This run uses the ASAP7 PDK with modified .lib files. The gates' delay, capacitance and power values were changed, so the results differ from those of the original ASAP7. The other PDK files (.lef, .gds, wire RC) are unchanged.

**src/rtl/maxnet_param.sv**
```systemverilog
// Parametrised MaxNet winner-take-all engine: iterative lateral inhibition over N channels
// until at most one activation survives or the iteration cap is reached.
module maxnet_param #(
    parameter int unsigned N        = 4,
    parameter int unsigned W        = 16,
    parameter int unsigned FRAC     = 8,
    parameter int unsigned MAX_ITER = 64
) (
    input  logic                           clk,
    input  logic                           rst,
    input  logic                           start,
    input  logic [N*W-1:0]                 x_in,
    input  logic [W-1:0]                   eps,
    output logic                           busy,
    output logic                           done,
    output logic [W-1:0]                   result,
    output logic [$clog2(N)-1:0]           winner,
    output logic                           no_winner,
    output logic                           timeout,
    output logic [$clog2(MAX_ITER+1)-1:0]  iterations
);

    localparam int unsigned IdxW  = $clog2(N);
    localparam int unsigned IterW = $clog2(MAX_ITER + 1);
    localparam int unsigned SumW  = W + $clog2(N);
    localparam int unsigned ProdW = W + SumW;
    localparam int unsigned CntW  = $clog2(N + 1);

    typedef enum logic [1:0] {StIdle, StEval, StDone} state_e;

    state_e state_q, state_d;

    logic [N-1:0][W-1:0] a_q, a_d;
    logic [W-1:0]        eps_q, eps_d;
    logic [IterW-1:0]    cnt_q, cnt_d;
    logic [W-1:0]        result_q, result_d;
    logic [IdxW-1:0]     winner_q, winner_d;
    logic                no_winner_q, no_winner_d;
    logic                timeout_q, timeout_d;
    logic [IterW-1:0]    iterations_q, iterations_d;

    logic [SumW-1:0]        sum;
    logic [CntW-1:0]        nz;
    logic [W-1:0]           max_val;
    logic [IdxW-1:0]        max_idx;
    logic [N-1:0][SumW-1:0] others;
    logic [N-1:0][ProdW-1:0] thr;
    logic [N-1:0][W-1:0]    a_upd;
    logic                   cap_hit;
    logic                   finish;

    // Population sum and nonzero count of the current activations.
    always_comb begin
        sum = '0;
        nz  = '0;
        for (int i = 0; i < N; i++) begin
            sum = sum + SumW'(a_q[i]);
            nz  = nz + CntW'(a_q[i] != '0);
        end
    end

    // Strict '>' keeps the lowest index on ties.
    always_comb begin
        max_val = a_q[0];
        max_idx = '0;
        for (int i = 1; i < N; i++) begin
            if (a_q[i] > max_val) begin
                max_val = a_q[i];
                max_idx = IdxW'(i);
            end
        end
    end

    // Inhibition term kept at full width so the clamp to zero compares exactly.
    always_comb begin
        for (int i = 0; i < N; i++) begin
            others[i] = sum - SumW'(a_q[i]);
            thr[i]    = (ProdW'(eps_q) * ProdW'(others[i])) >> FRAC;
            if (ProdW'(a_q[i]) >= thr[i]) begin
                a_upd[i] = a_q[i] - thr[i][W-1:0];
            end else begin
                a_upd[i] = '0;
            end
        end
    end

    assign cap_hit = (cnt_q == IterW'(MAX_ITER));
    assign finish  = (nz <= CntW'(1)) || cap_hit;

    // State and datapath registers.
    always_ff @(posedge clk) begin
        if (rst) begin
            state_q      <= StIdle;
            a_q          <= '0;
            eps_q        <= '0;
            cnt_q        <= '0;
            result_q     <= '0;
            winner_q     <= '0;
            no_winner_q  <= 1'b0;
            timeout_q    <= 1'b0;
            iterations_q <= '0;
        end else begin
            state_q      <= state_d;
            a_q          <= a_d;
            eps_q        <= eps_d;
            cnt_q        <= cnt_d;
            result_q     <= result_d;
            winner_q     <= winner_d;
            no_winner_q  <= no_winner_d;
            timeout_q    <= timeout_d;
            iterations_q <= iterations_d;
        end
    end

    // Next-state and datapath next values.
    always_comb begin
        state_d      = state_q;
        a_d          = a_q;
        eps_d        = eps_q;
        cnt_d        = cnt_q;
        result_d     = result_q;
        winner_d     = winner_q;
        no_winner_d  = no_winner_q;
        timeout_d    = timeout_q;
        iterations_d = iterations_q;
        unique case (state_q)
            StIdle: begin
                if (start) begin
                    a_d     = x_in;
                    eps_d   = eps;
                    cnt_d   = '0;
                    state_d = StEval;
                end
            end
            StEval: begin
                if (finish) begin
                    result_d     = max_val;
                    winner_d     = max_idx;
                    no_winner_d  = (nz == '0);
                    timeout_d    = (nz > CntW'(1));
                    iterations_d = cnt_q;
                    state_d      = StDone;
                end else begin
                    a_d   = a_upd;
                    cnt_d = cnt_q + IterW'(1);
                end
            end
            StDone: begin
                state_d = StIdle;
            end
            default: begin
                state_d = StIdle;
            end
        endcase
    end

    // Outputs.
    always_comb begin
        busy = 1'b0;
        done = 1'b0;
        unique case (state_q)
            StIdle: begin
                busy = 1'b0;
            end
            StEval: begin
                busy = 1'b1;
            end
            StDone: begin
                busy = 1'b1;
                done = 1'b1;
            end
            default: begin
                busy = 1'b0;
            end
        endcase
    end

    assign result     = result_q;
    assign winner     = winner_q;
    assign no_winner  = no_winner_q;
    assign timeout    = timeout_q;
    assign iterations = iterations_q;

endmodule

```
**config.mk**
```make
export PLATFORM = asap7
export DESIGN_NAME = maxnet_param
export DESIGN_NICKNAME = d
export VERILOG_FILES = /design/src/rtl/maxnet_param.sv
export SDC_FILE = /design/constraint.sdc
export NUM_CORES = 2
export LEC_CHECK = 0
export BC_NLDM_LIB_FILES = /design/modified/asap7sc7p5t_AO_RVT_FF_nldm_211120.lib /design/modified/asap7sc7p5t_INVBUF_RVT_FF_nldm_220122.lib /design/modified/asap7sc7p5t_OA_RVT_FF_nldm_211120.lib /design/modified/asap7sc7p5t_SIMPLE_RVT_FF_nldm_211120.lib /design/modified/asap7sc7p5t_SEQ_RVT_FF_nldm_220123.lib
export BUFFER_PORTS_ARGS = -buffer_cell BUFx2_ASAP7_75t_R
export CAP_MARGIN = 20
export CELL_PAD_IN_SITES_DETAIL_PLACEMENT = 1
export CELL_PAD_IN_SITES_GLOBAL_PLACEMENT = 2
export CORE_MARGIN = 1
export CORE_UTILIZATION = 40
export CORNER = BC
export CTS_BUF_LIST = BUFx8_ASAP7_75t_R
export CTS_CLUSTER_DIAMETER = 20
export DETAILED_ROUTE_END_ITERATION = 10
export PLACE_DENSITY = 0.84
export SLEW_MARGIN = 20
export SYNTH_ARGS = -nofsm -noshare
export SYNTH_HDL_FRONTEND = slang
export SYNTH_SLANG_ARGS = --single-unit
```
**constraint.sdc**
```tcl
# times in ps, capacitances in fF
create_clock -name clk -period 2690 [get_ports clk]
set_input_delay 269 -clock clk [delete_from_list [all_inputs] [get_ports clk]]
set_output_delay 269 -clock clk [all_outputs]
set_load 2 [all_outputs]
```
**asap7_excerpts/config.mk**
```make
# Excerpt of asap7/config.mk
# A value set with ?= is a default, which the design's own settings replace.
export DONT_USE_CELLS          = *x1p*_ASAP7* *xp*_ASAP7*
export DONT_USE_CELLS          += SDF* ICG*
export IO_PLACER_H             ?= M4
export IO_PLACER_V             ?= M5
export MIN_ROUTING_LAYER       ?= M2
export MIN_CLK_ROUTING_LAYER   ?= M4
export MAX_ROUTING_LAYER       ?= M7
```
**asap7_excerpts/tech.lef**
```lef
# Excerpt of asap7/lef/asap7_tech_1x_201209.lef
LAYER M1
  TYPE ROUTING ;
  DIRECTION VERTICAL ;
  PITCH 0.036 ;
  WIDTH 0.018 ;
END M1
LAYER M2
  TYPE ROUTING ;
  DIRECTION HORIZONTAL ;
  WIDTH 0.018 ;
  PITCH 0.045 0.036 ;
END M2
LAYER M3
  TYPE ROUTING ;
  DIRECTION VERTICAL ;
  PITCH 0.036 ;
  WIDTH 0.018 ;
END M3
LAYER M4
  TYPE ROUTING ;
  DIRECTION HORIZONTAL ;
  PITCH 0.048 ;
  WIDTH 0.024 ;
END M4
LAYER M5
  TYPE ROUTING ;
  DIRECTION VERTICAL ;
  PITCH 0.048 ;
  WIDTH 0.024 ;
END M5
LAYER M6
  TYPE ROUTING ;
  DIRECTION HORIZONTAL ;
  PITCH 0.064 ;
  WIDTH 0.032 ;
END M6
LAYER M7
  TYPE ROUTING ;
  DIRECTION VERTICAL ;
  PITCH 0.064 ;
  WIDTH 0.032 ;
  TYPE ROUTING ;
  DIRECTION VERTICAL ;
END M7
# Excerpt of asap7/lef/asap7sc7p5t_28_R_1x_220121a.lef
SITE asap7sc7p5t
  CLASS CORE ;
  SIZE 0.054 BY 0.270 ;
END asap7sc7p5t
```
**asap7_excerpts/setRC.tcl**
```tcl
# Excerpt of asap7/setRC.tcl
# Resistance in kohm and capacitance in fF, per um of wire. Final timing uses extracted values instead.
set_layer_rc -layer M2 -resistance 4.62311E-02 -capacitance 1.84542E-01
set_layer_rc -layer M3 -resistance 3.63251E-02 -capacitance 1.53955E-01
set_layer_rc -layer M4 -resistance 2.03083E-02 -capacitance 1.89434E-01
set_layer_rc -layer M5 -resistance 1.93005E-02 -capacitance 1.71593E-01
set_layer_rc -layer M6 -resistance 1.18619E-02 -capacitance 1.76146E-01
set_layer_rc -layer M7 -resistance 1.25311E-02 -capacitance 1.47030E-01
set_wire_rc -signal -resistance 3.23151E-02 -capacitance 1.73323E-01
set_wire_rc -clock -resistance 5.13971E-02 -capacitance 1.44549E-01
```
**asap7_excerpts/modified/cells.lib**
```liberty
/* modified .lib (not the original values) */
/* An excerpt, not the whole library; the values are the modified ones that the flow read. Cells:
   for some kinds of gate, the type with the most total area after synthesis. It also covers part of
   the worst setup path after synthesis. Delay tables are given for some arcs of that path, cut to
   the rows and columns near its slews and loads. Where several tables fit an arc's edges, the
   slowest sets its delay; tables that set no delay on this path are left out. The other tables are
   samples, cut to their first index points. All files have the units and conditions of the first.
   Other cells, attributes and tables are omitted. */
/* /design/modified/asap7sc7p5t_AO_RVT_FF_nldm_211120.lib (modified) */
library (asap7sc7p5t_AO_RVT_FF_nldm_211120) {
  delay_model : table_lookup;
  capacitive_load_unit (1,ff);
  leakage_power_unit : "1pW";
  time_unit : "1ps";
  voltage_unit : "1V";
  nom_voltage : 0.77;
  lu_table_template (delay_template_7x7_x1) {
    variable_1 : input_net_transition;
    variable_2 : total_output_net_capacitance;
  }
  cell (AO21x1_ASAP7_75t_R) {
    area : 0.08748;
    leakage_power () {
      value : 146.807;
    }
    pin (Y) {
      direction : output;
      function : "(A1 * A2) + (B)";
      max_capacitance : 46.08;
      timing () {
        related_pin : "A2";
        timing_sense : positive_unate;
        timing_type : combinational;
        cell_rise (delay_template_7x7_x1) {
          index_1 ("20, 40");
          index_2 ("0.72, 1.44");
          values ( \
            "14.6678, 16.8048", \
            "17.1513, 19.276" \
          );
        }
      }
    }
    pin (A1) {
      direction : input;
      capacitance : 0.74401;
    }
    pin (A2) {
      direction : input;
      capacitance : 0.761008;
    }
    pin (B) {
      direction : input;
      capacitance : 0.761356;
    }
  }
}
/* /design/modified/asap7sc7p5t_INVBUF_RVT_FF_nldm_220122.lib (modified) */
library (asap7sc7p5t_INVBUF_RVT_FF_nldm_211120) {
  lu_table_template (delay_template_7x7_x1) {
    variable_1 : input_net_transition;
    variable_2 : total_output_net_capacitance;
  }
  cell (BUFx2_ASAP7_75t_R) {
    area : 0.0729;
    leakage_power () {
      value : 93.9369;
    }
    pin (Y) {
      direction : output;
      function : "A";
      max_capacitance : 92.16;
      timing () {
        related_pin : "A";
        timing_sense : positive_unate;
        timing_type : combinational;
        cell_rise (delay_template_7x7_x1) {
          index_1 ("40, 80");
          index_2 ("2.88, 5.76, 11.52");
          values ( \
            "34.3123, 40.3902, 51.9809", \
            "41.5902, 47.8102, 59.315" \
          );
        }
      }
    }
    pin (A) {
      direction : input;
      capacitance : 0.634746;
    }
  }
  cell (INVx1_ASAP7_75t_R) {
    area : 0.04374;
    leakage_power () {
      value : 33.9208;
    }
    pin (Y) {
      direction : output;
      function : "!A";
      max_capacitance : 46.08;
      timing () {
        related_pin : "A";
        timing_sense : negative_unate;
        timing_type : combinational;
        cell_fall (delay_template_7x7_x1) {
          index_1 ("20, 40");
          index_2 ("1.44, 2.88");
          values ( \
            "14.8339, 20.964", \
            "19.0044, 27.2937" \
          );
        }
      }
    }
    pin (A) {
      direction : input;
      capacitance : 0.813622;
    }
  }
}
/* /design/modified/asap7sc7p5t_OA_RVT_FF_nldm_211120.lib (modified) */
library (asap7sc7p5t_OA_RVT_FF_nldm_211120) {
  lu_table_template (delay_template_7x7_x1) {
    variable_1 : input_net_transition;
    variable_2 : total_output_net_capacitance;
  }
  cell (OA21x2_ASAP7_75t_R) {
    area : 0.10206;
    leakage_power () {
      value : 256.913;
    }
    pin (Y) {
      direction : output;
      function : "(A1 * B) + (A2 * B)";
      max_capacitance : 92.16;
    }
    pin (A1) {
      direction : input;
      capacitance : 0.612173;
    }
    pin (A2) {
      direction : input;
      capacitance : 0.642005;
    }
    pin (B) {
      direction : input;
      capacitance : 0.629958;
    }
  }
  cell (OA31x2_ASAP7_75t_R) {
    area : 0.2187;
    pin (Y) {
      direction : output;
      function : "(A1 * B1) + (A2 * B1) + (A3 * B1)";
      max_capacitance : 92.16;
      timing () {
        related_pin : "A3";
        timing_sense : positive_unate;
        timing_type : combinational;
        cell_fall (delay_template_7x7_x1) {
          index_1 ("5, 10, 20");
          index_2 ("1.44, 2.88");
          values ( \
            "28.1952, 32.4935", \
            "30.3229, 34.6132", \
            "34.9891, 39.2627" \
          );
        }
      }
    }
    pin (A1) {
      direction : input;
      capacitance : 0.96709;
    }
    pin (A2) {
      direction : input;
      capacitance : 0.971354;
    }
    pin (A3) {
      direction : input;
      capacitance : 1.1471;
    }
    pin (B1) {
      direction : input;
      capacitance : 0.550602;
    }
  }
}
/* /design/modified/asap7sc7p5t_SIMPLE_RVT_FF_nldm_211120.lib (modified) */
library (asap7sc7p5t_SIMPLE_RVT_FF_nldm_250407) {
  lu_table_template (delay_template_7x7) {
    variable_1 : input_net_transition;
    variable_2 : total_output_net_capacitance;
  }
  power_lut_template (power_template_7x7) {
    variable_1 : input_transition_time;
    variable_2 : total_output_net_capacitance;
  }
  cell (AND2x2_ASAP7_75t_R) {
    area : 0.08748;
    cell_leakage_power : 195.574;
    leakage_power () {
      value : 195.574;
    }
    pin (Y) {
      direction : output;
      function : "(A * B)";
      max_capacitance : 92.16;
    }
    pin (A) {
      direction : input;
      capacitance : 0.859601;
    }
    pin (B) {
      direction : input;
      capacitance : 0.877057;
    }
  }
  cell (AND5x1_ASAP7_75t_R) {
    area : 0.11664;
    pin (Y) {
      direction : output;
      function : "(A * B * C * D * E)";
      max_capacitance : 368.64;
      timing () {
        related_pin : "E";
        timing_sense : positive_unate;
        timing_type : combinational;
        cell_rise (delay_template_7x7) {
          index_1 ("10, 20, 40");
          index_2 ("5.76, 11.52");
          values ( \
            "62.773, 85.5266", \
            "64.2203, 86.9727", \
            "66.3649, 89.195" \
          );
        }
      }
    }
    pin (A) {
      direction : input;
      capacitance : 0.859987;
    }
    pin (B) {
      direction : input;
      capacitance : 0.791979;
    }
    pin (C) {
      direction : input;
      capacitance : 0.789832;
    }
    pin (D) {
      direction : input;
      capacitance : 0.789342;
    }
    pin (E) {
      direction : input;
      capacitance : 0.851816;
    }
  }
  cell (FAx1_ASAP7_75t_R) {
    area : 0.20412;
    cell_leakage_power : 209.419;
    leakage_power () {
      value : 209.419;
    }
    pin (CON) {
      direction : output;
      function : "(!A * !B) + (!A * !CI) + (!B * !CI)";
      max_capacitance : 46.08;
      internal_power () {
        related_pin : "CI";
        rise_power (power_template_7x7) {
          index_1 ("5, 10, 20");
          index_2 ("0.72, 1.44");
          values ( \
            "0.529968, 0.533618", \
            "0.522169, 0.527893", \
            "0.509897, 0.518245" \
          );
        }
      }
    }
    pin (SN) {
      direction : output;
      function : "(A * B * !CI) + (A * !B * CI) + (!A * B * CI) + (!A * !B * !CI)";
      max_capacitance : 46.08;
      timing () {
        related_pin : "CON";
        timing_sense : negative_unate;
        timing_type : combinational_fall;
        when : "(A * B * !CI)";
        cell_fall (delay_template_7x7) {
          index_1 ("20, 40, 80");
          index_2 ("0.72, 1.44, 2.88");
          values ( \
            "10.665, 13.559, 18.2692", \
            "13.4136, 17.2993, 23.5129", \
            "16.7017, 21.8575, 30.1895" \
          );
        }
      }
    }
    pin (A) {
      direction : input;
      capacitance : 2.06371;
    }
    pin (B) {
      direction : input;
      capacitance : 2.2644;
    }
    pin (CI) {
      direction : input;
      capacitance : 1.6678;
    }
  }
  cell (NAND2x1_ASAP7_75t_R) {
    area : 0.08748;
    cell_leakage_power : 148.967;
    leakage_power () {
      value : 148.967;
    }
    pin (Y) {
      direction : output;
      function : "(!A) + (!B)";
      max_capacitance : 46.08;
      timing () {
        related_pin : "A";
        timing_sense : negative_unate;
        timing_type : combinational;
        cell_rise (delay_template_7x7) {
          index_1 ("20, 40, 80");
          index_2 ("2.88, 5.76");
          values ( \
            "18.3887, 25.9229", \
            "24.3821, 32.8202", \
            "32.984, 44.018" \
          );
        }
      }
    }
    pin (A) {
      direction : input;
      capacitance : 1.3703;
    }
    pin (B) {
      direction : input;
      capacitance : 1.3723;
    }
  }
  cell (NOR2x1_ASAP7_75t_R) {
    area : 0.08748;
    cell_leakage_power : 77.9839;
    leakage_power () {
      value : 77.9839;
    }
    pin (Y) {
      direction : output;
      function : "(!A * !B)";
      max_capacitance : 46.08;
      timing () {
        related_pin : "A";
        timing_sense : negative_unate;
        timing_type : combinational;
        cell_rise (delay_template_7x7) {
          index_1 ("5, 10");
          index_2 ("0.72, 1.44");
          values ( \
            "8.10003, 10.3552", \
            "9.55497, 11.8821" \
          );
        }
      }
      internal_power () {
        related_pin : "B";
        rise_power (power_template_7x7) {
          index_1 ("5, 10");
          index_2 ("0.72, 1.44, 2.88");
          values ( \
            "0.681849, 0.697607, 0.71028", \
            "0.66433, 0.677397, 0.694618" \
          );
        }
      }
    }
    pin (A) {
      direction : input;
      capacitance : 1.43806;
    }
    pin (B) {
      direction : input;
      capacitance : 1.45753;
    }
  }
  cell (OR2x2_ASAP7_75t_R) {
    area : 0.08748;
    cell_leakage_power : 128.159;
    leakage_power () {
      value : 128.159;
    }
    pin (Y) {
      direction : output;
      function : "(A) + (B)";
      max_capacitance : 92.16;
    }
    pin (A) {
      direction : input;
      capacitance : 0.843955;
    }
    pin (B) {
      direction : input;
      capacitance : 0.840902;
    }
  }
  cell (OR5x1_ASAP7_75t_R) {
    area : 0.11664;
    pin (Y) {
      direction : output;
      function : "(A) + (B) + (C) + (D) + (E)";
      max_capacitance : 46.08;
      timing () {
        related_pin : "A";
        timing_sense : positive_unate;
        timing_type : combinational;
        cell_fall (delay_template_7x7) {
          index_1 ("10, 20, 40");
          index_2 ("0.72, 1.44");
          values ( \
            "33.0499, 37.1226", \
            "36.2623, 40.3341", \
            "42.656, 46.801" \
          );
        }
      }
    }
    pin (A) {
      direction : input;
      capacitance : 0.83399;
    }
    pin (B) {
      direction : input;
      capacitance : 0.768043;
    }
    pin (C) {
      direction : input;
      capacitance : 0.765097;
    }
    pin (D) {
      direction : input;
      capacitance : 0.765694;
    }
    pin (E) {
      direction : input;
      capacitance : 0.825624;
    }
  }
  cell (XNOR2x2_ASAP7_75t_R) {
    area : 0.16038;
    cell_leakage_power : 273.226;
    leakage_power () {
      value : 273.226;
    }
    pin (Y) {
      direction : output;
      function : "(A * B) + (!A * !B)";
      max_capacitance : 92.16;
      timing () {
        related_pin : "B";
        timing_sense : negative_unate;
        timing_type : combinational;
        when : "!A";
        cell_fall (delay_template_7x7) {
          index_1 ("10, 20, 40");
          index_2 ("1.44, 2.88, 5.76, 11.52, 23.04");
          values ( \
            "43.5346, 47.911, 55.0942, 67.5833, 90.8005", \
            "46.763, 51.1416, 58.341, 70.8458, 94.027", \
            "51.2295, 55.5679, 62.7054, 75.1994, 98.3938" \
          );
        }
      }
      internal_power () {
        related_pin : "B";
        rise_power (power_template_7x7) {
          index_1 ("5, 10, 20");
          index_2 ("1.44, 2.88, 5.76");
          values ( \
            "1.5247, 1.54876, 1.56918", \
            "1.51013, 1.53276, 1.55443", \
            "1.5013, 1.52438, 1.54625" \
          );
        }
      }
    }
    pin (A) {
      direction : input;
      capacitance : 1.16882;
    }
    pin (B) {
      direction : input;
      capacitance : 1.09549;
    }
  }
}
/* /design/modified/asap7sc7p5t_SEQ_RVT_FF_nldm_220123.lib (modified) */
library (asap7sc7p5t_SEQ_RVT_FF_nldm_220123) {
  lu_table_template (delay_template_7x7) {
    variable_1 : input_net_transition;
    variable_2 : total_output_net_capacitance;
  }
  cell (DFFHQNx1_ASAP7_75t_R) {
    area : 0.2916;
    leakage_power () {
      value : 177.824;
    }
    pin (QN) {
      direction : output;
      function : "IQN";
      max_capacitance : 46.08;
      timing () {
        related_pin : "CLK";
        timing_sense : non_unate;
        timing_type : rising_edge;
        cell_fall (delay_template_7x7) {
          index_1 ("5, 10");
          index_2 ("2.88, 5.76, 11.52");
          values ( \
            "64.4265, 78.1595, 101.065", \
            "66.7973, 80.5287, 103.411" \
          );
        }
      }
    }
    pin (CLK) {
      direction : input;
      capacitance : 0.563771;
    }
    pin (D) {
      direction : input;
      capacitance : 0.671058;
    }
    ff (IQN,IQNN) {
      clocked_on : "CLK";
      next_state : "!D";
    }
  }
}
```
(results with the modified .lib)
## After elaboration in Yosys (flattened, before gate mapping)

Index checks and enable logic that the tools add are counted.

| word-level totals | value |
|---|---|
| register bits after elaboration | 116 |

| operators by class | value |
|---|---|
| multiply operators | 4 |
| $lt $le $gt $ge | 9 |
| $add $sub $neg | 15 |
| reduce and logical (&&, ||, !) cells | 13 |
| multiplexer cells | 21 |
| eq/ne operators | 6 |

Operators by type and width:

| operator | count |
|---|---|
| $mul 16x18->34 | 4 |
| $mux 64 | 2 |
| $pmux 64 s2 | 1 |
| $mux 16 | 7 |
| $ge 16x26->1 | 4 |
| $sub 18x16->18 | 4 |
| $reduce_bool 16->1 | 4 |
| $sub 16x16->16 | 4 |
| $gt 16x16->1 | 3 |
| $add 17x16->18 | 1 |
| $add 18x16->18 | 1 |
| $add 16x16->17 | 1 |
| $mux 7 | 2 |
| $pmux 7 s2 | 1 |
| $mux 2 | 4 |
| $add 7x1->7 const B | 1 |
| $eq 7x7->1 const B | 1 |
| $ne 2x2->1 const B | 3 |
| $reduce_and 2->1 | 3 |
| $pmux 2 s2 | 1 |
| $add 2x1->3 | 1 |
| $add 3x1->3 | 1 |
| $gt 3x1->1 const B | 1 |
| $le 3x1->1 const B | 1 |
| other kinds (10) | 12 |

## Depth between registers and ports, before layout

| depth | value |
|---|---|
| depth in word-level cells | 9 |
| mapped depth | 57 |

## Least setup slack after synthesis

OpenSTA, ideal clock, no wires.

| path | value |
|---|---|
| kind | register to register |
| start point | reg a_q[17] (netlist bit) |
| end point | reg a_q[62] (netlist bit) |
| clock period less this slack | 1989.8 ps |
| arrival time | 1968.2 ps |
| cell stages (with the launch flop) | 53 |
| path buffers | 4 |
| data required time | 2668.5 ps |
| slack | 700.2 ps |
| library setup time | 21.5 ps |
| cell sequence | DFFHQNx1 -> INVx1 -> FAx1 -> FAx1 -> BUFx2 -> BUFx2 -> NAND2x1 -> INVx1 -> FAx1 -> XOR2x2 -> XNOR2x2 -> FAx1 -> INVx1 -> MAJx2 -> OA21x2 -> AOI211x1 -> NOR2x1 -> XOR2x2 -> [... 17 more ...] -> MAJx2 -> MAJx2 -> OAI21x1 -> AO31x2 -> AND3x1 -> OAI21x1 -> XOR2x2 -> XNOR2x2 -> OR5x1 -> OR5x1 -> OA31x2 -> MAJx2 -> OAI21x1 -> OA211x2 -> AND5x1 -> BUFx2 -> AO21x1 -> OA211x2 |

| on the way | value |
|---|---|
| cells in the longest elaborated chain, start to end | 9 |
| elaborated cells between the ends (all ways) | 18 |
| those cells by class | 8 x add/sub; 1 x mul; 2 x order compare; 1 x eq/ne; 3 x mux; 3 x reduce/logical |

Ends and longest elaborated chain:

| item | line | source |
|---|---|---|
| start: declaration | 33 | `logic [N-1:0][W-1:0] a_q, a_d;` |
| start signal: assignment | 94 | `a_q <= '0;` |
| start signal: assignment | 104 | `a_q <= a_d;` |
| $add 16x16->17 | 57 | `sum = sum + SumW'(a_q[i]);` |
| $add 17x16->18 | 57 |  |
| $add 18x16->18 | 57 |  |
| $sub 18x16->18 | 77 | `others[i] = sum - SumW'(a_q[i]);` |
| $mul 16x18->34 | 78 | `thr[i] = (ProdW'(eps_q) * ProdW'(others[i])) >> FRAC;` |
| $ge 16x26->1 or $sub 16x16->16 (tied branches) | 79, 80 |  |
| $mux 16 | 79 | `if (ProdW'(a_q[i]) >= thr[i]) begin` |
| $mux 64 | 136 | `if (finish) begin` |
| $pmux 64 s2 | 126 | `unique case (state_q)` |

Several ways; a longest one is shown, not always the timed one. The select of a mux whose other input is x is not followed.
A chain may end at the register's enable or synchronous reset.

## Worst setup path after layout

| path | value |
|---|---|
| start point | reg a_q[0] (netlist bit) |
| end point | reg a_q[48] (netlist bit) |

The elaborated chain is that of the path after synthesis.

## The excerpt's cells in the synthesized netlist

Cells by type:

| cell | count | total area (um^2) |
|---|---|---|
| FAx1 | 884 | 180.442 |
| XNOR2x2 | 524 | 84.039 |
| NOR2x1 | 900 | 78.732 |
| INVx1 | 1495 | 65.391 |
| DFFHQNx1 | 116 | 33.826 |
| OR2x2 | 378 | 33.067 |
| BUFx2 | 369 | 26.900 |
| AND2x2 | 260 | 22.745 |
| AO21x1 | 224 | 19.596 |
| OA21x2 | 178 | 18.167 |
| NAND2x1 | 162 | 14.172 |
| OR5x1 | 25 | 2.916 |
| AND5x1 | 19 | 2.216 |
| OA31x2 | 10 | 2.187 |
| types not in the excerpt (31) | 1498 | 187.995 |
| total | 7042 | 772.390 |

## Worst setup path after synthesis, arc by arc

OpenSTA, ideal clock, no wires.

| start of the path | value |
|---|---|
| kind | register to register |
| launch clock arrival | 0.0 ps |

Arc by arc:

| cell | pins | transitions | slew at the input (ps) | fanout | output load (fF) | cell delay (ps) | output arrival (ps) |
|---|---|---|---|---|---|---|---|
| DFFHQNx1 | CLK -> QN | rise -> fall | 0.0 | 7 | 5.63 | 75.2 | 75.2 |
| INVx1 | A -> Y | fall -> rise | 58.3 | 6 | 7.73 | 60.1 | 135.3 |
| FAx1 | B -> SN | rise -> fall | 82.5 | 2 | 3.43 | 80.4 | 215.7 |
| FAx1 | B -> CON | fall -> rise | 57.6 | 4 | 4.85 | 50.9 | 266.6 |
| FAx1 | CON -> SN | rise -> fall | 73.8 | 1 | 0.63 | 15.6 | 282.2 |
| BUFx2 | A -> Y | fall -> fall | 27.6 | 7 | 6.87 | 40.6 | 322.8 |
| BUFx2 | A -> Y | fall -> fall | 30.1 | 10 | 8.57 | 44.5 | 367.3 |
| NAND2x1 | A -> Y | fall -> rise | 36.2 | 5 | 3.70 | 25.6 | 392.9 |
| INVx1 | A -> Y | rise -> fall | 31.8 | 1 | 1.67 | 18.5 | 411.4 |
| FAx1 | CI -> CON | fall -> rise | 22.6 | 3 | 3.62 | 33.2 | 444.6 |
| XOR2x2 | B -> Y | rise -> rise | 62.5 | 1 | 1.10 | 60.5 | 505.1 |
| XNOR2x2 | B -> Y | rise -> fall | 15.1 | 5 | 7.50 | 60.5 | 565.6 |
| [... 32 more ...] | - | - | - | - | - | - | - |
| XOR2x2 | B -> Y | fall -> rise | 38.1 | 4 | 4.56 | 63.5 | 1578.4 |
| XNOR2x2 | B -> Y | rise -> fall | 31.3 | 2 | 1.91 | 50.7 | 1629.1 |
| OR5x1 | A -> Y | fall -> fall | 17.9 | 1 | 0.83 | 36.2 | 1665.2 |
| OR5x1 | E -> Y | fall -> fall | 15.3 | 1 | 1.15 | 44.8 | 1710.0 |
| OA31x2 | A3 -> Y | fall -> fall | 17.5 | 1 | 1.09 | 32.8 | 1742.8 |
| MAJx2 | C -> Y | fall -> fall | 14.9 | 1 | 1.37 | 21.2 | 1764.0 |
| OAI21x1 | B -> Y | fall -> rise | 9.4 | 1 | 0.53 | 9.0 | 1773.0 |
| OA211x2 | A1 -> Y | rise -> rise | 27.4 | 1 | 0.85 | 40.8 | 1813.8 |
| AND5x1 | E -> Y | rise -> rise | 14.8 | 7 | 4.99 | 60.4 | 1874.2 |
| BUFx2 | A -> Y | rise -> rise | 52.4 | 10 | 7.46 | 46.1 | 1920.3 |
| AO21x1 | A2 -> Y | rise -> rise | 38.2 | 1 | 0.43 | 16.1 | 1936.4 |
| OA211x2 | B -> Y | rise -> rise | 6.4 | 1 | 0.67 | 31.8 | 1968.2 |

| at the end point | value |
|---|---|
| arrival time | 1968.2 ps |
| data required time | 2668.5 ps |
| slack | 700.2 ps |

(results with the modified .lib)
==> impl_metrics.tcl <==
set metrics [dict create \
    relSlewSlack 0.125 \
    wl_m3_mm 12.0 \
    clock_latency_ps 86 \
    status "finished clean" \
    drt_first_pass_iters 7 \
    start_util 0.402 \
    finalNonFillerCells 7284 \
    cts_resized 0 \
    required_ps 2758 \
    cts_tree "built" \
    critPathLaunch "a_q[0]$_SDFFE_PP0P_" \
    multi_input_comb_area_um2 644 \
    fp.dieW_um 45.9 \
    cts_setup_buffers 0 \
    nets 7832 \
    drive_gt1_frac 0.326 \
    endpoint "a_q[48]$_SDFFE_PP0P_" \
    gr-usage-all-layers 0.130 \
    diodes 0 \
    dieHeight_um 45.9 \
    grt-ovfl-total 0 \
    synth_cell_types 45 \
    ff2ff_path_depth 51 \
    timing.rr.start "a_q[0]$_SDFFE_PP0P_" \
    yosys_warnings 1 \
    hp-start "result[15]$_SDFFE_PP0P_" \
    cpMaxStageDelayCell "DFFHQNx1" \
    vias_per_cell 8.10 \
    dieArea_um2 2110 \
    wl_m2_mm 7.76 \
    fillCellCount 12600 \
    routed-wl-m4_mm 2.40 \
    ys_seq_elements 116 \
    netlist_area_um2 772 \
    netlist_instances 7042 \
    drtAntennaViolNets 0 \
    arrival_ps 2240 \
    ys_seq_area_frac 0.0438 \
    routed_wl_mm 22.9 \
    worstSetupPathType "flip-flop to flip-flop" \
    cp-end-kind "flip-flop" \
    rrSetupSlack_ps 518 \
    regArea_um2 34.3 \
    fin_skew_ps 7.41 \
    slew_violations 0 \
    core_area_um2 1920 \
    hp-class "flip-flop to flip-flop" \
    cts.clk_slew.worst_paths_ps 21 \
    cp_common_cell "FAx1" \
    ctsHoldBuffers 0 \
    grt_max_degree 55 \
    finalSetupViolCount 0 \
    grt_pass1_wl_mm 33.7 \
    dp_hpwl_mm 18.3 \
    dp.cells 7248 \
    ioPinCount 112 \
    rsz0062_at_grt "false" \
    period_minus_slack_ps 2172 \
    io_buffers 111 \
    r2r_end "a_q[48]$_SDFFE_PP0P_" \
    max_cap_violations 0 \
    via_count 59000 \
    num_rows 162 \
    syn-num-nets 8009 \
    clock_sinks 116 \
    htree_levels 4 \
    first_iter_violations 1366 \
    gp_congestion 0.625 \
    cts_buffers 17 \
    syn_to_final_growth_pct 0.678 \
    critPathLaunchType "flip-flop" \
    grt_pass1_vias 57100 \
    tns_ps 0 \
    cp_max_fo 25 \
    wire_per_inst_um 3.14 \
    post-route-drc-count 0 \
    fmax_ghz 0.460 \
    min_period_over_period 0.807 \
    tightest_slew_ps 280 \
    syn_avg_cell_area_um2 0.110 \
    cts_root_buf "BUFx8" \
    clockBufferDepth 2 \
    max_stage_delay_ps 130 \
    finalHoldViolCount 0 \
]
==> worst min path at each step <==
stage	cells after the start	endpoint	slack, ps
5_1_grt	1	result[15]$_SDFFE_PP0P_	64
4_1_cts	1	result[15]$_SDFFE_PP0P_	60
2_1_floorplan	1	result[15]$_SDFFE_PP0P_	56
6_report	1	result[15]$_SDFFE_PP0P_	60
3_5_place_dp	1	result[15]$_SDFFE_PP0P_	59
3_3_place_gp	1	result[15]$_SDFFE_PP0P_	59
==> layer usage <==
| metal | share of wire | track usage |
|---|---|---|
| M7 | 0.00017 | 0 |
| M6 | 0.000044 | 0 |
| M5 | 0.030 | 0.0241 |
| M4 | 0.10 | 0.0268 |
| M3 | 0.53 | 0.288 |
| M2 | 0.34 | 0.286 |
==> registers in the layout (all words and copies together), names as in the netlist <==
| name | count |
|---|---|
| result | 16 |
| winner | 2 |
| cnt_q | 7 |
| a_q | 64 |
| timeout | 1 |
| iterations | 7 |
| eps_q | 16 |
| state_q | 2 |
| no_winner | 1 |
==> worst max-delay path, delay by kind of cell, from the launching register on <==
kind	cells	cell delay, ps
flops	1	130
xor+xnor	7	435
fa+ha+maj	13	466
compound gates	13	381
simple gates	9	384
buf+inv	9	331
==> stage by stage <==
stage | cell area (um^2) | utilization | hold slack, ps | setup WS [ps]
floorplan | 772 | - | 56.3 | 700
global placement | 771 | 0.402 | 59.1 | 558
detailed placement | 771 | 0.402 | 58.9 | 543
CTS | 776 | 0.404 | 59.8 | 530
global route | 778 | 0.405 | 64.0 | 451
finish | 778 | 0.405 | 59.6 | 518
==> cells in the mapped netlist (all sizes together) <==
cell type	n	area, um^2
OA222	7	1.22
AOI211	21	3.67
NOR2	901	78.9
XNOR2	526	84.4
AND2	260	22.7
MAJ	221	29.0
OAI21	55	6.42
AND3	179	15.7
AOI21	64	7.46
AO221	52	7.58
XOR2	204	32.7
NOR3	13	2.08
OA221	5	1.17
AOI22	19	2.77
INV	1495	65.4
AO211	12	2.80
FA	884	180
OA33	2	0.292
OR5	25	2.92
OA22	25	3.65
AO22	35	4.59
AND4	48	4.90
NAND3	20	3.21
OAI22	26	3.79
OR2	378	33.1
AO222	6	1.05
OA31	10	2.19
OR3	159	13.9
OR4	59	6.02
AO31	15	3.50
OA21	178	18.2
AND5	19	2.22
AO21	224	19.6
DFFHQN	116	33.8
NAND2	162	14.2
AO32	56	6.53
AOI221	17	3.47
OA211	154	18.0
BUF	390	28.9
==> final cells by class <==
| type | count | share of cell area |
|---|---|---|
| Sequential cell | 116 | 0.0441 |
| Tap cell | 406 | 0.0152 |
| Inverter | 1495 | 0.0841 |
| Clock buffer | 18 | 0.00405 |
| Multi-Input combinational cell | 5041 | 0.829 |
| Timing Repair Buffer | 194 | 0.0217 |
| Clock inverter | 14 | 0.00229 |
==> logic make-up (layout without fill, tap and decap cells) <==
group / count (synthesis) / in the layout / share of synthesized area
buffers and inverters: 1885 / 1721 / 0.122
adders and majority gates: 1105 / 1105 / 0.271
AOI/OAI and AO/OA: 983 / 983 / 0.153
xor gates and xnor gates: 730 / 730 / 0.152
DFF: 116 / 116 / 0.0438
and+or+nand+nor: 2223 / 2223 / 0.259
==> placed cells by master (no fill, tap or decap), types with 21 or more instances in the layout <==
cell	synthesis	final
AND2x2	260	260
AOI211x1	21	21
BUFx3	17	69
OAI21x1	55	55
OA21x2	178	178
AO32x1	56	56
AO22x1	35	35
AND4x1	48	48
FAx1	884	884
NAND2x1	162	161
AO221x1	52	52
OR3x1	159	159
AND3x1	179	179
DFFHQNx1	116	100
OAI22x1	26	26
XNOR2x2	524	524
NOR2x1	900	900
OR2x2	378	378
MAJx2	221	221
OA22x2	25	25
BUFx2	369	111
AO21x1	224	224
OR5x1	25	25
OA211x2	154	154
INVx1	1495	1494
OR4x1	59	59
XOR2x2	202	202
AOI21x1	64	64
Power is not shown: default switching activity piles up to over one toggle a cycle in this logic, so the estimate is an artifact.
